===== src/rtl/systolic_pkg.sv =====
// Shared types and sizing helpers for the systolic array feeder.
package systolic_pkg;

  typedef enum logic [1:0] {
    IDLE  = 2'd0,
    CLEAR = 2'd1,
    FEED  = 2'd2,
    DRAIN = 2'd3
  } feed_state_t;

  // Number of FEED steps needed for the last product to reach PE(size-1,size-1).
  function automatic int unsigned FEED_LEN(input int unsigned size);
    return 3 * size - 2;
  endfunction

  function automatic int unsigned SEL_W(input int unsigned size);
    return (size > 1) ? $clog2(size) : 1;
  endfunction

endpackage


===== src/rtl/skew_select.sv =====
// One skewed edge lane: presents element [t-lane] of the lane's operand
// vector while that index is in range, zero otherwise.
module skew_select
  import systolic_pkg::*;
#(
  parameter int unsigned size = 3,
  parameter int unsigned n    = 16,
  parameter int unsigned tw   = 3,
  parameter int unsigned lane = 0
) (
  input  logic          en,
  input  logic [tw-1:0] t,
  input  logic [n-1:0]  vec [size],
  output logic [n-1:0]  data
);

  localparam int unsigned SW = SEL_W(size);
  localparam logic [tw-1:0] LO = tw'(lane);
  localparam logic [tw-1:0] HI = tw'(lane + size);

  logic [tw-1:0] k;

  always_comb begin
    data = '0;
    k    = t - LO;
    if (en && (t >= LO) && (t < HI)) begin
      data = vec[k[SW-1:0]];
    end
  end

endmodule


===== src/rtl/systolic_feeder.sv =====
// Operand staging, skewed feed and result drain around a size x size
// systolic array; results leave on a valid/ready stream in row-major order.
module systolic_feeder
  import systolic_pkg::*;
#(
  parameter int unsigned size = 3,
  parameter int unsigned n    = 16
) (
  input  logic                     clk,
  input  logic                     reset,
  input  logic                     ld_en,
  input  logic                     ld_sel,
  input  logic [$clog2(size)-1:0]  ld_row,
  input  logic [$clog2(size)-1:0]  ld_col,
  input  logic [n-1:0]             ld_data,
  input  logic                     start,
  output logic                     busy,
  output logic                     done,
  output logic                     arr_clr,
  output logic [size-1:0]          r_en,
  output logic [size-1:0]          c_en,
  output logic [n-1:0]             l_x_out [size],
  output logic [n-1:0]             t_w_out [size],
  output logic [$clog2(size)-1:0]  s_row,
  output logic [$clog2(size)-1:0]  s_col,
  input  logic [n-1:0]             b_s_in,
  output logic                     res_valid,
  input  logic                     res_ready,
  output logic [n-1:0]             res_data,
  output logic [$clog2(size)-1:0]  res_row,
  output logic [$clog2(size)-1:0]  res_col
);

  localparam int unsigned SW = $clog2(size);
  localparam int unsigned TW = $clog2(FEED_LEN(size));
  localparam logic [TW-1:0] LAST_T   = TW'(FEED_LEN(size) - 1);
  localparam logic [SW-1:0] LAST_IDX = SW'(size - 1);

  feed_state_t   state;
  logic [TW-1:0] t;
  logic [SW-1:0] row, col;
  logic [n-1:0]  x_buf [size][size];
  logic [n-1:0]  w_buf [size][size];
  logic          feeding;
  logic          draining;
  logic          ld_in_range;

  assign feeding     = (state == FEED);
  assign draining    = (state == DRAIN);
  assign ld_in_range = (32'(ld_row) < size) && (32'(ld_col) < size);

  always_ff @(posedge clk) begin
    if (reset) begin
      state <= IDLE;
      t     <= '0;
      row   <= '0;
      col   <= '0;
      done  <= 1'b0;
      for (int unsigned i = 0; i < size; i++) begin
        for (int unsigned j = 0; j < size; j++) begin
          x_buf[i][j] <= '0;
          w_buf[i][j] <= '0;
        end
      end
    end else begin
      done <= 1'b0;
      case (state)
        IDLE: begin
          // A write in the start cycle lands before the job reads the buffers.
          if (ld_en && ld_in_range) begin
            if (ld_sel) w_buf[ld_row][ld_col] <= ld_data;
            else        x_buf[ld_row][ld_col] <= ld_data;
          end
          if (start) state <= CLEAR;
        end
        CLEAR: begin
          state <= FEED;
          t     <= '0;
        end
        FEED: begin
          if (t == LAST_T) begin
            state <= DRAIN;
            t     <= '0;
            row   <= '0;
            col   <= '0;
          end else begin
            t <= t + 1'b1;
          end
        end
        DRAIN: begin
          if (res_ready) begin
            if (col == LAST_IDX) begin
              col <= '0;
              if (row == LAST_IDX) begin
                row   <= '0;
                state <= IDLE;
                done  <= 1'b1;
              end else begin
                row <= row + 1'b1;
              end
            end else begin
              col <= col + 1'b1;
            end
          end
        end
        default: state <= IDLE;
      endcase
    end
  end

  assign busy      = (state != IDLE);
  assign arr_clr   = (state == CLEAR);
  assign r_en      = {size{feeding}};
  assign c_en      = {size{feeding}};
  assign s_row     = row;
  assign s_col     = col;
  assign res_row   = row;
  assign res_col   = col;
  assign res_valid = draining;
  assign res_data  = draining ? b_s_in : '0;

  for (genvar g = 0; g < size; g++) begin : g_lane
    logic [n-1:0] x_vec [size];
    logic [n-1:0] w_vec [size];

    // X lanes walk a buffer row, W lanes walk a buffer column.
    always_comb begin
      for (int unsigned k = 0; k < size; k++) begin
        x_vec[k] = x_buf[g][k];
        w_vec[k] = w_buf[k][g];
      end
    end

    skew_select #(.size(size), .n(n), .tw(TW), .lane(g)) u_x (
      .en   (feeding),
      .t    (t),
      .vec  (x_vec),
      .data (l_x_out[g])
    );

    skew_select #(.size(size), .n(n), .tw(TW), .lane(g)) u_w (
      .en   (feeding),
      .t    (t),
      .vec  (w_vec),
      .data (t_w_out[g])
    );
  end

endmodule


===== config.mk =====
export PLATFORM = ihp-sg13g2
export DESIGN_NAME = systolic_feeder
export DESIGN_NICKNAME = d
export VERILOG_FILES = /design/src/rtl/systolic_pkg.sv /design/src/rtl/skew_select.sv /design/src/rtl/systolic_feeder.sv
export SDC_FILE = /design/constraint.sdc
export NUM_CORES = 1
export LEC_CHECK = 0
export BUFFER_PORTS_ARGS = -buffer_cell sg13g2_buf_2
export CORE_MARGIN = 20
export CORE_UTILIZATION = 50
export CTS_CLUSTER_SIZE = 4
export DETAILED_ROUTE_END_ITERATION = 7
export PLACE_DENSITY = 0.71
export SKIP_LAST_GASP = 1
export SYNTH_ARGS = -nofsm -noshare
export SYNTH_HDL_FRONTEND = slang
export SYNTH_SLANG_ARGS = --single-unit

===== constraint.sdc =====
create_clock -name clk -period 3.71 [get_ports clk]
set_clock_uncertainty 0.2 [all_clocks]
set_input_delay 0 -clock clk [delete_from_list [all_inputs] [get_ports clk]]
set_output_delay 0 -clock clk [all_outputs]
set_load 0.1 [all_outputs]

===== ihp-sg13g2_excerpts/config.mk =====
# From ihp-sg13g2/config.mk (excerpt)
# A value set with ?= is a default, which the design's own settings replace.
export DONT_USE_CELLS += \
sg13g2_lgcp_1 \
sg13g2_sighold \
sg13g2_slgcp_1 \
sg13g2_dfrbp_2
export CORE_MARGIN ?= 17.5
export PLACE_DENSITY ?= 0.65
export MIN_ROUTING_LAYER    ?= Metal2
export MAX_ROUTING_LAYER    ?= Metal5

===== ihp-sg13g2_excerpts/tech.lef =====
# From ihp-sg13g2/lef/sg13g2_tech.lef (excerpt)
LAYER Metal1
  TYPE ROUTING ;
  DIRECTION HORIZONTAL ;
  PITCH 0.42 ;
  WIDTH 0.16 ;
END Metal1
LAYER Metal2
  TYPE ROUTING ;
  DIRECTION VERTICAL ;
  PITCH 0.48 ;
  WIDTH 0.20 ;
END Metal2
LAYER Metal3
  TYPE ROUTING ;
  DIRECTION HORIZONTAL ;
  PITCH 0.42 ;
  WIDTH 0.20 ;
END Metal3
LAYER Metal4
  TYPE ROUTING ;
  DIRECTION VERTICAL ;
  PITCH 0.48 ;
  WIDTH 0.20 ;
END Metal4
LAYER Metal5
  TYPE ROUTING ;
  DIRECTION HORIZONTAL ;
  PITCH 0.42 ;
  WIDTH 0.20 ;
END Metal5
# From ihp-sg13g2/lef/sg13g2_stdcell.lef (excerpt)
SITE CoreSite
  CLASS CORE ;
  SIZE 0.48 BY 3.78 ;
END CoreSite

===== ihp-sg13g2_excerpts/setRC.tcl =====
# From ihp-sg13g2/setRC.tcl (excerpt)
# Resistance in kohm and capacitance in pF, per um of wire. Final timing uses extracted values instead.
set_layer_rc -layer Metal2 -resistance 2.53519E-03 -capacitance 1.69121E-04
set_layer_rc -layer Metal3 -resistance 1.54329E-03 -capacitance 1.82832E-04
set_layer_rc -layer Metal4 -resistance 6.31424E-04 -capacitance 1.66454E-04
set_layer_rc -layer Metal5 -resistance 6.84051E-04 -capacitance 8.57431E-05
set_wire_rc -signal -resistance 2.07259E-03 -capacitance 1.73072E-04
set_wire_rc -clock -resistance 2.48603E-03 -capacitance 1.44812E-04

===== ihp-sg13g2_excerpts/cells.lib =====
/* Excerpt of the cell library that the flow read, with its values unchanged. It holds, for a
   selection of cell families, the type with the most total area after synthesis (run 1). It also
   covers part of the worst setup path after synthesis (run 1). Some of that path's arcs have their
   delay table, in full. The other tables are samples, cut to their first index points. Other cells,
   attributes and tables are omitted. */
/* ihp-sg13g2/lib/sg13g2_stdcell_typ_1p20V_25C.lib */
library (sg13g2_stdcell_typ_1p20V_25C) {
  delay_model : table_lookup;
  capacitive_load_unit (1,pf);
  leakage_power_unit : "1pW";
  time_unit : "1ns";
  voltage_unit : "1V";
  input_threshold_pct_fall : 50;
  input_threshold_pct_rise : 50;
  nom_temperature : 25;
  nom_voltage : 1.2;
  output_threshold_pct_fall : 50;
  output_threshold_pct_rise : 50;
  slew_lower_threshold_pct_fall : 20;
  slew_lower_threshold_pct_rise : 20;
  slew_upper_threshold_pct_fall : 80;
  slew_upper_threshold_pct_rise : 80;
  operating_conditions (sg13g2_stdcell_typ_1p20V_25C) {
    process : 1;
    temperature : 25;
    voltage : 1.2;
  }
  lu_table_template (TIMING_DELAY_7x7ds1) {
    variable_1 : input_net_transition;
    variable_2 : total_output_net_capacitance;
  }
  power_lut_template (passive_POWER_7x1ds1) {
    variable_1 : input_transition_time;
  }
  cell (sg13g2_a22oi_1) {
    area : 10.8486;
    cell_leakage_power : 138.865;
    pin (Y) {
      direction : "output";
      function : "!((A1*A2)+(B1*B2))";
      max_capacitance : 0.3;
    }
    pin (A1) {
      direction : "input";
      capacitance : 0.00310361;
    }
    pin (A2) {
      direction : "input";
      capacitance : 0.00309569;
    }
    pin (B1) {
      direction : "input";
      capacitance : 0.00303787;
    }
    pin (B2) {
      direction : "input";
      capacitance : 0.00301539;
    }
  }
  cell (sg13g2_buf_1) {
    area : 7.2576;
    cell_leakage_power : 110.317;
    pin (X) {
      direction : "output";
      function : "A";
      max_capacitance : 0.3;
    }
    pin (A) {
      direction : "input";
      capacitance : 0.00226339;
    }
  }
  cell (sg13g2_buf_16) {
    area : 45.36;
    pin (X) {
      direction : "output";
      function : "A";
      max_capacitance : 4.8;
      timing () {
        related_pin : "A";
        timing_sense : positive_unate;
        timing_type : combinational;
        cell_rise (TIMING_DELAY_7x7ds1) {
          index_1 ("0.0186, 0.0966, 0.174, 0.3294, 0.6408, 1.263, 2.5074");
          index_2 ("0.001, 0.3744, 0.624, 1.0368, 1.728, 2.88, 4.8");
          values ( \
            "0.0559696, 0.129942, 0.174003, 0.246122, 0.366899, 0.567565, 0.901839", \
            "0.09361, 0.168776, 0.212744, 0.284899, 0.405533, 0.606663, 0.940961", \
            "0.118026, 0.195208, 0.238981, 0.311206, 0.431669, 0.632459, 0.966917", \
            "0.153532, 0.234971, 0.278392, 0.350112, 0.470125, 0.670778, 1.00496", \
            "0.20233, 0.294003, 0.336776, 0.408536, 0.527923, 0.72739, 1.06152", \
            "0.267844, 0.375442, 0.419163, 0.490642, 0.60992, 0.808407, 1.14129", \
            "0.357741, 0.487835, 0.534002, 0.609052, 0.728364, 0.926306, 1.25873" \
          );
        }
      }
    }
    pin (A) {
      direction : "input";
      capacitance : 0.0170499;
    }
  }
  cell (sg13g2_dfrbpq_1) {
    area : 48.9888;
    cell_leakage_power : 510.516;
    pin (Q) {
      direction : "output";
      function : "IQ";
      max_capacitance : 0.3;
    }
    pin (CLK) {
      direction : "input";
      capacitance : 0.00276968;
      internal_power () {
        rise_power (passive_POWER_7x1ds1) {
          index_1 ("0.0186, 0.0966");
          values ( \
            "0.0110468, 0.0106605" \
          );
        }
      }
    }
    pin (D) {
      direction : "input";
      capacitance : 0.00141962;
    }
    pin (RESET_B) {
      direction : "input";
      capacitance : 0.00508666;
    }
    ff (IQ,IQN) {
      clear : "RESET_B'";
      clocked_on : "CLK";
      next_state : "D";
    }
  }
  cell (sg13g2_mux2_1) {
    area : 18.144;
    cell_leakage_power : 246.339;
    pin (X) {
      direction : "output";
      function : "(!S*A0)+(S*A1)";
      max_capacitance : 0.3;
    }
    pin (A0) {
      direction : "input";
      capacitance : 0.00278055;
    }
    pin (A1) {
      direction : "input";
      capacitance : 0.00288461;
    }
    pin (S) {
      direction : "input";
      capacitance : 0.00505031;
    }
  }
  cell (sg13g2_nand2b_1) {
    area : 9.072;
    pin (Y) {
      direction : "output";
      function : "!(!A_N*B)";
      max_capacitance : 0.3;
      timing () {
        related_pin : "B";
        timing_sense : negative_unate;
        timing_type : combinational;
        cell_fall (TIMING_DELAY_7x7ds1) {
          index_1 ("0.0186, 0.0966, 0.174, 0.3294, 0.6408, 1.263, 2.5074");
          index_2 ("0.001, 0.0234, 0.039, 0.0648, 0.108, 0.18, 0.3");
          values ( \
            "0.0378554, 0.132506, 0.196462, 0.302053, 0.478916, 0.773413, 1.26427", \
            "0.0611691, 0.167966, 0.232847, 0.338875, 0.515902, 0.81089, 1.30158", \
            "0.0754259, 0.198831, 0.266945, 0.37446, 0.551809, 0.846785, 1.33795", \
            "0.0940075, 0.24977, 0.326231, 0.441276, 0.622631, 0.918241, 1.40941", \
            "0.118875, 0.329258, 0.423382, 0.556032, 0.754215, 1.0608, 1.55492", \
            "0.15409, 0.447406, 0.570418, 0.737968, 0.97323, 1.31611, 1.83709", \
            "0.205912, 0.609021, 0.783527, 1.00924, 1.31097, 1.72908, 2.32408" \
          );
        }
      }
    }
    pin (A_N) {
      direction : "input";
      capacitance : 0.00224218;
    }
    pin (B) {
      direction : "input";
      capacitance : 0.00302537;
    }
  }
  cell (sg13g2_nor2_1) {
    area : 7.2576;
    pin (Y) {
      direction : "output";
      function : "!(A+B)";
      max_capacitance : 0.3;
      timing () {
        related_pin : "A";
        timing_sense : negative_unate;
        timing_type : combinational;
        cell_rise (TIMING_DELAY_7x7ds1) {
          index_1 ("0.0186, 0.0966, 0.174, 0.3294, 0.6408, 1.263, 2.5074");
          index_2 ("0.001, 0.0234, 0.039, 0.0648, 0.108, 0.18, 0.3");
          values ( \
            "0.0419479, 0.172917, 0.262696, 0.410879, 0.65908, 1.07259, 1.76256", \
            "0.0656106, 0.20404, 0.294121, 0.442904, 0.691418, 1.10509, 1.79543", \
            "0.078468, 0.231196, 0.322426, 0.471306, 0.720053, 1.13415, 1.82326", \
            "0.0942048, 0.278964, 0.376611, 0.528871, 0.778382, 1.19248, 1.88214", \
            "0.113173, 0.354733, 0.468592, 0.635964, 0.89528, 1.31255, 2.0027", \
            "0.138483, 0.462657, 0.607311, 0.806095, 1.09842, 1.54006, 2.23976", \
            "0.171975, 0.607649, 0.801928, 1.06065, 1.41535, 1.92632, 2.68189" \
          );
        }
      }
    }
    pin (A) {
      direction : "input";
      capacitance : 0.00304068;
    }
    pin (B) {
      direction : "input";
      capacitance : 0.00291906;
    }
  }
  cell (sg13g2_nor2b_1) {
    area : 9.072;
    cell_leakage_power : 130.258;
    pin (Y) {
      direction : "output";
      function : "!(A+!B_N)";
      max_capacitance : 0.3;
    }
    pin (A) {
      direction : "input";
      capacitance : 0.00292348;
    }
    pin (B_N) {
      direction : "input";
      capacitance : 0.00226593;
    }
  }
}

Use of the excerpt's cells after synthesis (run 1) --
Instances and area:
- dfrbpq_1 | count 298, area 14598.7 um^2
- mux2_1 | count 290, area 5261.8 um^2
- nor2b_1 | count 203, area 1841.6 um^2
- a22oi_1 | count 102, area 1106.6 um^2
- buf_1 | count 126, area 914.5 um^2
- nor2_1 | count 107, area 776.6 um^2
- nand2b_1 | count 37, area 335.7 um^2
- buf_16 | count 4, area 181.4 um^2
- types not in the excerpt (25) | count 405, area 4040.7 um^2
- all cells | count 1572, area 29057.4 um^2

Worst setup path after synthesis (run 1), arc by arc --
OpenSTA, ideal clock, no wires.
Launch: path type reg2out, clock arrival at the launching flip-flop 0.0000 ns
Arc by arc:
- dfrbpq_1 | timing arc CLK -> Q, edges rise -> rise, input slew 0.0000 ns, fanout 1, output load 0.0173 pF, arc delay 0.1948 ns, arrival at the output 0.1948 ns
- buf_16 | timing arc A -> X, edges rise -> rise, input slew 0.0798 ns, fanout 10, output load 0.0333 pF, arc delay 0.0920 ns, arrival at the output 0.2868 ns
- nor2b_1 | timing arc B_N -> Y, edges rise -> rise, input slew 0.0250 ns, fanout 8, output load 0.0190 pF, arc delay 0.1801 ns, arrival at the output 0.4669 ns
- nor2b_1 | timing arc B_N -> Y, edges rise -> rise, input slew 0.1737 ns, fanout 2, output load 0.0064 pF, arc delay 0.1589 ns, arrival at the output 0.6258 ns
- nand2b_1 | timing arc B -> Y, edges rise -> fall, input slew 0.0823 ns, fanout 1, output load 0.0022 pF, arc delay 0.0627 ns, arrival at the output 0.6885 ns
- buf_1 | timing arc A -> X, edges fall -> fall, input slew 0.0349 ns, fanout 5, output load 0.0128 pF, arc delay 0.0889 ns, arrival at the output 0.7774 ns
- buf_1 | timing arc A -> X, edges fall -> fall, input slew 0.0493 ns, fanout 10, output load 0.0307 pF, arc delay 0.1377 ns, arrival at the output 0.9150 ns
- nor2_1 | timing arc A -> Y, edges fall -> rise, input slew 0.1017 ns, fanout 1, output load 0.1000 pF, arc delay 0.6473 ns, arrival at the output 1.5623 ns
At the end point: arrival time 1.5623 ns, data required time 3.5100 ns, path slack 1.9477 ns

==> summary.md, run 1 <==
| Metric | Value |
|---|---|
| Final Cell Area | 0.0376 mm2 |
| Worst-Margin Slew | 902 ps |
| Post-DP Area | approximately 0.032 mm2 |
| Placer Congestion | 0.531 |
| Reg clk slew, reported paths | approximately 20 ps |
| Worst R2R Path Depth | 9 |
| Fin nets | around 2.2k |
| Worst path bufs/invs | 5 |
| Clock H-tree levels | 4 |
| Largest net degree at the start of global routing | 17 |
| Drt drc | 0 |
| HP Class | primary input to flip-flop |
| 1st-iter DRT viols | 652 |
| Worst Path Max Fanout | 8 |
| PD cells | 265 mW/mm2 |
| Switching power total | 1.64 mW |
| Clock Sinks | 298 |
| CTS max path bufs | 3 |
| Port buffer count | 171 |
| Kind of cell adding the most delay to the critical path | buffers and inverters |
| Reg2reg end | w_buf[0][46]$_SDFFCE_PN0P_ |
| Initial antenna violation count | 0 |
| Gate power share | 0.044 |
| Final setup viols | 0 |
| CTS Root Cell | buf_8 |
| Worst-path cell chain | nor2_2, inv_4, nor4_2, buf_1, buf_1, nand4_1, dlygate4sd3_1, o21ai_1, dlygate4sd3_1 |
| Required @ worst endpoint | 3780 ps |
| FF-to-FF Start | state[0]$_SDFFE_PP0P_ |
| GRT Residual Overflow | 0 |
| Ant. Diodes | 0 |
| Reg power frac | 0.444 |
| Post-synthesis sequential area ratio | 0.502 |
| Power share of the clock group | 0.512 |
| Via count | 12.9k |
| Final Max Slew Viols | 0 |
| Max Cap Viol | 0 |
| P&R area growth vs syn | 29.2% |
| DIE AREA | a little under 0.08 mm2 |
| Antenna viol nets, final | 0 |
| Slew HR | 0.640 |
| Initial core utilization | 0.507 |
| Post-CTS Resized | 0 |
| Site Rows | 63 |
| Reg2reg setup slack | around 1000 ps |
| Synth warn | 1 |
| Cell Int Power | roughly 8.3 mW |
| Worst skew pair latency | about 390 ps |
| Minimum clock period | 2660 ps |
| TAP cells | 0 |
| Unique masters post-synth | 33 |
| Hold path startpoint | ld_data[3] |
| Final setup TNS | 0 ps |
| Die H | 281 um |
| Worst VDD drop | 0.00366 V |
| Outcome | finished, violations left |
| RSZ-0062 raised after global routing | no |
| Prevailing post-synth register cell | dfrbpq_1 |
| Final Hold Vio Count | 0 |
| Vias in the first global route | between 10k and 15k |
| First-pass GRT wire length | a little under 100000 um |
| Gr usage total | 0.104 |
| Hold worst-path end | x_buf[2][19]$_DFFE_PP_ |
| Crit path capture type | flip-flop |
| Register bit total from synthesis | 298 |
| Die X | roughly 280 um |
| DR vias/cell | 5.83 |
| Failing checks | max-fanout violations |
| Post-CTS Setup Bufs | 0 |
| Static leakage | 1520 nW |
| Final period utilization | 0.717 |
| Pre-antenna DRT Iters | 5 |
| Io pins | 172 |
| Final Routed Wirelength | around 63000 um |
| Mapped Area | 0.0291 mm2 |
| WL per Instance | 28.7 um |
| Worst path slowest cell | dlygate4sd3_1 |
| Core area | roughly 0.057 mm2 |
| Max frequency | 376 MHz |
| Share of cells above drive strength 1 | 0.127 |
| Hold Path Stages | 4 |
| Arrival time at the worst endpoint | 2730 ps |
| Switch share | 0.164 |
| Avg Cell Area, Syn | 18.5 um2 |
| Max-fanout violation count | 1 |
| Hpwl dp | 46600 um |
| CTS tree | built |
| Crit start category | flip-flop |
| Setup CP Type | flip-flop to flip-flop |
| CTS Buf Count | 92 |
| Crit-path max cell delay | approximately 430 ps |
| CTS Hold Bufs | 54 |
| Gate Count Post-Synth | 1572 |
[Yosys cell counts (4+ instances only)]
| cell | number | share of area |
|---|---|---|
| nand3_1 | 33 | 0.010 |
| nand2b_1 | 37 | 0.012 |
| nor2_1 | 107 | 0.027 |
| nor2b_1 | 203 | 0.063 |
| mux2_1 | 290 | 0.18 |
| buf_1 | 126 | 0.031 |
| inv_1 | 74 | 0.014 |
| o21ai_1 | 72 | 0.022 |
| buf_16 | 4 | 0.0062 |
| buf_2 | 20 | 0.0062 |
| buf_8 | 17 | 0.014 |
| nand2_1 | 6 | 0.0015 |
| nor3_1 | 40 | 0.012 |
| and2_1 | 26 | 0.0081 |
| a22oi_1 | 102 | 0.038 |
| a21oi_1 | 4 | 0.0012 |
| buf_4 | 18 | 0.0090 |
| a21o_1 | 35 | 0.015 |
| dfrbpq_1 | 298 | 0.50 |
| nand4_1 | 35 | 0.013 |
[metrics by stage]
stage | power [mW] | hold slack [ps] | setup WS (ps) | cells | util
floorplan | 4.74 | -76.2 | 1950 | 1869 | -
global placement | 4.84 | 27.2 | 1620 | 2055 | 0.564
detailed placement | 4.85 | 27.3 | 1560 | 2055 | 0.564
CTS | 9.97 | 14.7 | 1110 | 2207 | 0.656
global route | 10.2 | 24.0 | 972 | 2207 | 0.656
finish | 9.95 | 36.0 | 1050 | 2207 | 0.656
[how the worst max path moves through the flow]
stage	startpoint	to	slack [ps]	cells after the start
floorplan	state[1]$_SDFFE_PP0P_	l_x_out[16]	1950	7
global route	t[0]$_SDFFE_PP0P_	l_x_out[46]	970	9
detailed placement	state[0]$_SDFFE_PP0P_	w_buf[1][3]$_SDFFCE_PN0P_	1560	5
global placement	state[0]$_SDFFE_PP0P_	w_buf[1][3]$_SDFFCE_PN0P_	1620	5
finish	state[0]$_SDFFE_PP0P_	w_buf[0][46]$_SDFFCE_PN0P_	1050	9
CTS	t[0]$_SDFFE_PP0P_	t_w_out[34]	1110	9
[metal layers]
layer / track usage / vias up / wire (um)
Metal5: 0 / - / 90
Metal3: 0.161 / 267 / 27300
Metal2: 0.264 / 6016 / 34200
Metal1: - / 6577 / -
Metal4: 0.00114 / 9 / 1870
[layout make-up]
class / instances / area [um2]
Fill cell: 2682 / 19700
Sequential cell: 298 / 14600
Multi-Input combinational cell: 1013 / 12100
Clock buffer: 97 / 4380
Timing Repair Buffer: 425 / 3890
Tie cell: 298 / 2160
Inverter: 75 / 414
Clock inverter: 1 / 7.26
[logic make-up (layout without fill, tap and decap cells)]
group / count (synthesis) / in the layout / synth area share
mux: 290 / 290 / 0.181
other cells: 1 / 298 / 0.000250
compound gates: 215 / 215 / 0.0781
simple gates: 508 / 508 / 0.157
flops: 298 / 298 / 0.502
buf+inv: 260 / 598 / 0.0810
[worst register-to-register path: cells and delay by family, from the launching register on]
kind	cells	stage delay, ps
buffers and inverters	5	1370
AND/OR/NAND/NOR	3	700
flip-flops	1	210
AO/OA/AOI/OAI	1	40
[power groups by stage]
stage / logic (mW) / clock network, mW / registers (mW)
2_1_floorplan: 0.303 / 0 / 4.44
3_3_place_gp: 0.401 / 0 / 4.44
3_5_place_dp: 0.404 / 0 / 4.44
4_1_cts: 0.435 / 5.12 / 4.41
5_1_grt: 0.478 / 5.27 / 4.42
6_report: 0.440 / 5.10 / 4.42
[sequential cells by signal, indices dropped and copies added, names as in the netlist]
signal	count
res_row	2
state	2
res_col	2
t	3
w_buf	144
x_buf	144
done	1
[cells in the final DEF, fill, tap and decap left out, types with 2 or more instances in the layout]
cell type / n
a21o_1: 35
a21oi_1: 4
a221oi_1: 2
a22oi_1: 102
and2_1: 26
and4_1: 3
buf_1: 198
buf_16: 96
buf_2: 173
dfrbpq_1: 298
dlygate4sd3_1: 54
inv_1: 74
mux2_1: 290
nand2_1: 6
nand2_2: 3
nand2b_1: 37
nand3_1: 33
nand3b_1: 3
nand4_1: 35
nor2_1: 107
nor2b_1: 203
nor3_1: 40
nor4_1: 3
nor4_2: 3
o21ai_1: 72
or4_1: 2
tiehi: 298
Note: power is estimated with default switching activity, not from simulation.
==> inputs of run 2 (changes only) <==
==> constraint.sdc (replaced) <==
create_clock -name clk -period 2.8 [get_ports clk]
set_clock_uncertainty 0.2 [all_clocks]
set_input_delay 0 -clock clk [delete_from_list [all_inputs] [get_ports clk]]
set_output_delay 0 -clock clk [all_outputs]
set_load 0.1 [all_outputs]
==> run 2 against run 1 <==
The run still ends with max-fanout violations unresolved. Power increased by 33%. Setup slack got worse by 870 ps. Routed wire length decreased by 0.22%. Critical path type unchanged. Largest power group unchanged. Highest routed layer is now Metal4.
==> summary.md, run 2 (synthesized netlist as in run 1, its figures left out) <==
| Metric | Value |
|---|---|
| Crit path capture type | flip-flop |
| HP Class | primary input to flip-flop |
| Worst Setup SP | state[1]$_SDFFE_PP0P_ |
| CTS Buf Count | 92 |
| Worst-Margin Slew | between 700 and 800 ps |
| WL per Instance | 28.7 um |
| Hold Path Stages | 3 |
| Largest net degree at the start of global routing | 17 |
| Cell total after placement | 2060 |
| GRT Max-Usage Layer | Metal2 |
| Worst-path cell chain | buf_1, nor2_2, inv_4, nor4_2, buf_1, buf_1, nand4_1, dlygate4sd3_1, o21ai_1, dlygate4sd3_1 |
| Placer Congestion | 0.536 |
| P&R area growth vs syn | 28.9% |
| Metal3 Use GR | 0.157 |
| RSZ-0062 raised after global routing | no |
| Worst skew pair latency | 390 ps |
| Failing checks | max-fanout violations |
| Max frequency | around 380 MHz |
| Initial core utilization | 0.507 |
| Site Rows | 63 |
| Vias in the first global route | about 13k |
| Reg2reg setup slack | 180 ps |
| Slew HR | 0.692 |
| Via count | 12.8k |
| Post-DP Area | 0.0323 mm2 |
| Die H | 281 um |
| Max Cap Viol | 0 |
| Reg2reg end | x_buf[0][47]$_SDFFCE_PN0P_ |
| Hold path startpoint | ld_data[3] |
| Share of cells above drive strength 1 | 0.127 |
| Final Hold Vio Count | 0 |
| Top cell by count, worst path | buf_1 |
| Reg area | 0.0146 mm2 |
| Hold worst-path end | x_buf[1][19]$_SDFFCE_PN0P_ |
| Setup CP Type | flip-flop to flip-flop |
| Fin nets | 2242 |
| Worst path slowest cell | dlygate4sd3_1 |
| Worst Path Max Fanout | 8 |
| Initial antenna violation count | 0 |
| Minimum clock period | ~2600 ps |
| Ant. Diodes | 0 |
| Pre-antenna DRT Iters | 4 |
| Final period utilization | 0.935 |
| Drt drc | 0 |
| Final Routed Wirelength | 63300 um |
| First-pass GRT wire length | between 90000 and 100000 um |
| Hpwl dp | 46900 um |
| Crit start category | flip-flop |
| CTS Hold Bufs | 46 |
| Commonest cells after routing, fill and taps aside | dfrbpq_1 (298), tiehi (298), mux2_1 (290) |
| Final setup viols | 0 |
| Clock H-tree levels | 4 |
| Metal4 usage | 0.000325 |
| CTS max path bufs | 3 |
| Core area | 0.0573 mm2 |
| Outcome | finished, violations left |
| Worst R2R Path Depth | 10 |
| Final Max Slew Viols | 0 |
| # fillers | 2713 |
| Reg clk slew, reported paths | about 20 ps |
| FF-to-FF Start | state[1]$_SDFFE_PP0P_ |
| DIE AREA | 0.0790 mm2 |
| Area of the multi-input gates | 0.0121 mm2 |
| PD cells | 352 mW/mm2 |
| DR vias/cell | 5.79 |
| Io pins | between 150 and 200 |
| Arrival time at the worst endpoint | roughly 2700 ps |
| Metal2 GRT Util | 0.270 |
| Die X | between 200 and 300 um |
| Top Registers | w_buf x144, x_buf x144, t x3 |
| TAP cells | 0 |
| Antenna viol nets, final | 0 |
| Final Cell Area | around 0.037 mm2 |
| GRT Residual Overflow | 0 |
| Gr usage total | 0.104 |
| Static leakage | 1520 nW |
| 1st-iter DRT viols | approximately 760 |
| CTS Root Cell | buf_8 |
| Max-fanout violation count | 1 |
| Required @ worst endpoint | roughly 2900 ps |
| Clock Sinks | 298 |
| Post-CTS Resized | 0 |
| Final setup TNS | 0 ps |
| Crit-path max cell delay | 410 ps |
| Worst VDD drop | 0.00994 V |
| Port buffer count | 171 |
| Post-CTS Setup Bufs | 0 |
| CTS tree | built |
| Final std cells w/o fill | 2204 |
run 2: cell count changes in the layout (fill, tap and decap cells not counted), sizes merged:
cell / delta
buf: +5
dlygate4sd3: -8
run 2: final cells by class:
class                           count  area share
Tie cell                          298      0.0577
Sequential cell                   298       0.390
Clock inverter                      1    0.000194
Inverter                           75      0.0110
Multi-Input combinational cell   1013       0.323
Timing Repair Buffer              422       0.101
Clock buffer                       97       0.117
run 2: critical path, delay by kind of cell (launching register included):
| family | cells | cell delay (ps) |
|---|---|---|
| buffers and inverters | 6 | 1460 |
| AND/OR/NAND/NOR | 3 | 610 |
| flip-flops | 1 | 180 |
| AO/OA/AOI/OAI | 1 | 40 |
run 2: metrics by stage:
step | power, mW | worst slack [ps] | hold WS [ps] | util
2_1_floorplan | 6.28 | 1040 | -76.2 | -
3_3_place_gp | 6.42 | 668 | 19.9 | 0.564
3_5_place_dp | 6.43 | 631 | 29.7 | 0.564
4_1_cts | 13.2 | 212 | 1.18 | 0.654
5_1_grt | 13.5 | 29.1 | 5.72 | 0.654
6_report | 13.2 | 181 | 21.0 | 0.654
run 2: where the power goes:
part           internal, mW  switching, mW  total [mW]
registers              5.83         0.0155        5.85
clock network          4.98           1.77        6.75
logic                 0.201          0.389       0.590
total                  11.0           2.17        13.2
run 2: metal layers:
layer	up-vias	share of wire	wire length, um
Metal5	-	0	0
Metal4	0	0.023	1430
Metal3	233	0.42	26700
Metal2	5956	0.56	35100
Metal1	6581	-	-
run 2: how the worst max path moves through the flow:
stage,end,slack [ps],cells past startpoint
finish,x_buf[0][47]$_SDFFCE_PN0P_,180,10
CTS,t_w_out[43],210,6
floorplan,l_x_out[16],1040,7
detailed placement,t_w_out[43],630,6
global route,x_buf[0][47]$_SDFFCE_PN0P_,30,10
global placement,t_w_out[38],670,6
==> inputs of run 3 (changes only) <==
==> constraint.sdc (replaced) <==
create_clock -name clk -period 2.8 [get_ports clk]
set_clock_uncertainty 0.2 [all_clocks]
set_input_delay 0 -clock clk [delete_from_list [all_inputs] [get_ports clk]]
set_output_delay 0 -clock clk [all_outputs]
set_load 0.01 [all_outputs]
==> run 3 against run 2 <==
The flow finishes with violations (negative hold slack, max-fanout violations). Routed wire length is essentially flat. Utilization is 0.13 points higher. Worst hold slack worse by 23 ps. Power shrank 0.29%. Die area stayed put. Sequential power about the same. Cell area increased by 0.20%. Sequential share of layout area fell by 0.077 points. Critical path type is now flip-flop to primary output.
==> summary.md, run 3 (synthesized netlist as in run 1, its figures left out) <==
| Metric | Value |
|---|---|
| Outcome | finished, violations left |
| Failing checks | negative hold slack, max-fanout violations |
| Reg clk slew, reported paths | 20 ps |
| Fin Hold WS | -2.04 ps |
| Vias in the first global route | 13.6k |
| Antenna viol nets, final | 0 |
| PD cells | ~350 mW/mm2 |
| Final Routed Wirelength | 63200 um |
| Final Max Slew Viols | 0 |
| Post-CTS Setup Bufs | 0 |
| Worst Path Max Fanout | 8 |
| Max Cap Viol | 0 |
| DP Worst Slack | 787 ps |
| Arrival time at the worst endpoint | approximately 2200 ps |
| Setup CP Type | flip-flop to primary output |
| Port buffer count | 171 |
| Drt drc | 0 |
| CTS Buf Count | ~90 |
| RSZ-0062 raised after global routing | no |
| Clock H-tree levels | 4 |
| Gate power share | 0.041 |
| Power share of the clock group | 0.515 |
| Minimum clock period | 2410 ps |
| Final setup viols | 0 |
| Switching power total | between 2 and 2.5 mW |
| GRT Residual Overflow | 0 |
| Core area | around 0.057 mm2 |
| Max frequency | slightly above 400 MHz |
| Hpwl dp | 46600 um |
| Reg power frac | 0.445 |
| Pre-antenna DRT Iters | 4 |
| WL per Instance | 28.6 um |
| Worst skew pair latency | 400 ps |
| Initial core utilization | 0.507 |
| Placer Congestion | 0.533 |
| Slew HR | 0.797 |
| Via count | around 13k |
| Slack of the critical path | 389 ps |
| Final setup TNS | 0 ps |
| Final period utilization | 0.861 |
| Fin nets | ~2.2k |
| Die H | ~280 um |
| Clock Sinks | 298 |
| CTS Root Cell | buf_8 |
| Worst VDD drop | 0.00609 V |
| DIE AREA | 0.0790 mm2 |
| Commonest cells after routing, fill and taps aside | dfrbpq_1 (298), tiehi (298), mux2_1 (290) |
| Initial antenna violation count | 0 |
| Final Hold Vio Count | 3 |
| # fillers | between 2k and 3k |
| Crit start category | flip-flop |
| Crit path capture type | primary output |
| Die X | between 200 and 300 um |
| CTS Hold Bufs | 44 |
| Largest net degree at the start of global routing | 17 |
| TAP cells | 0 |
| Design Power | 13.2 mW |
| CTS max path bufs | 3 |
| Post-DP Area | 0.0323 mm2 |
| Post-CTS Resized | 0 |
| Max-fanout violation count | 1 |
| P&R area growth vs syn | 29.1% |
| Cell Int Power | about 11 mW |
| Io pins | 172 |
| Static leakage | 1510 nW |
| Top Registers | w_buf x144, x_buf x144, t x3 |
| 1st-iter DRT viols | 639 |
| Share of cells above drive strength 1 | 0.127 |
| First-pass GRT wire length | between 90000 and 100000 um |
| Ant. Diodes | 0 |
| Switch share | 0.162 |
| Gr usage total | 0.103 |
| Cell total after placement | between 2k and 2.5k |
| Final std cells w/o fill | 2209 |
| Worst-Margin Slew | 509 ps |
| DR vias/cell | 5.78 |
| Required @ worst endpoint | about 2600 ps |
| Site Rows | 63 |
| CTS tree | built |
| Final core utilization | 0.655 |
| HP Class | primary input to primary output |
| Final Cell Area | 0.0375 mm2 |
run 3: cell types whose count changed in the layout (fill, tap and decap cells not counted), sizes merged:
| cell | delta |
|---|---|
| dlygate4sd3 | +4 |
| buf | +1 |
run 3: final cells by class:
class	instances	area (um2)	share of cell area
Tie cell	298	2160	0.0576
Sequential cell	298	14600	0.389
Inverter	75	414	0.0110
Clock buffer	97	4380	0.117
Timing Repair Buffer	427	3870	0.103
Multi-Input combinational cell	1013	12100	0.322
Clock inverter	1	7.26	0.000193
run 3: final timing paths:
check                         startpoint                      to  slack (ps)  cells past startpoint
setup / recovery   state[0]$_SDFFE_PP0P_             t_w_out[27]         390                      9
setup reg to reg   state[1]$_SDFFE_PP0P_  x_buf[2][16]$_DFFE_PP_         480                      8
hold / removal                 b_s_in[0]             res_data[0]          -2                      3
hold reg to reg   x_buf[2][29]$_DFFE_PP_  x_buf[2][29]$_DFFE_PP_         100                      2
run 3: metal layers:
metal | track usage | wire length (um) | vias up
Metal1 | - | - | 6562
Metal2 | 0.258 | 34200 | 5991
Metal3 | 0.163 | 27700 | 209
Metal4 | 0.00136 | 1310 | 3
Metal5 | 0 | 18 | -
run 3: critical path, cell delays in order (launching register included):
cell      delay (ps)
dfrbpq_1         180
buf_1            130
nor2b_1          250
nor2b_1          360
nand2b_1         250
buf_1            160
buf_1            130
buf_1            150
nor2_1            90
buf_2            110
run 3: power groups by stage:
stage / clock network, mW / registers [mW] / logic (mW)
after floorplan: 0 / 5.88 / 0.344
after global placement: 0 / 5.89 / 0.474
after detailed placement: 0 / 5.89 / 0.480
after CTS: 6.79 / 5.85 / 0.518
after global routing: 6.99 / 5.85 / 0.581
final: 6.77 / 5.85 / 0.533
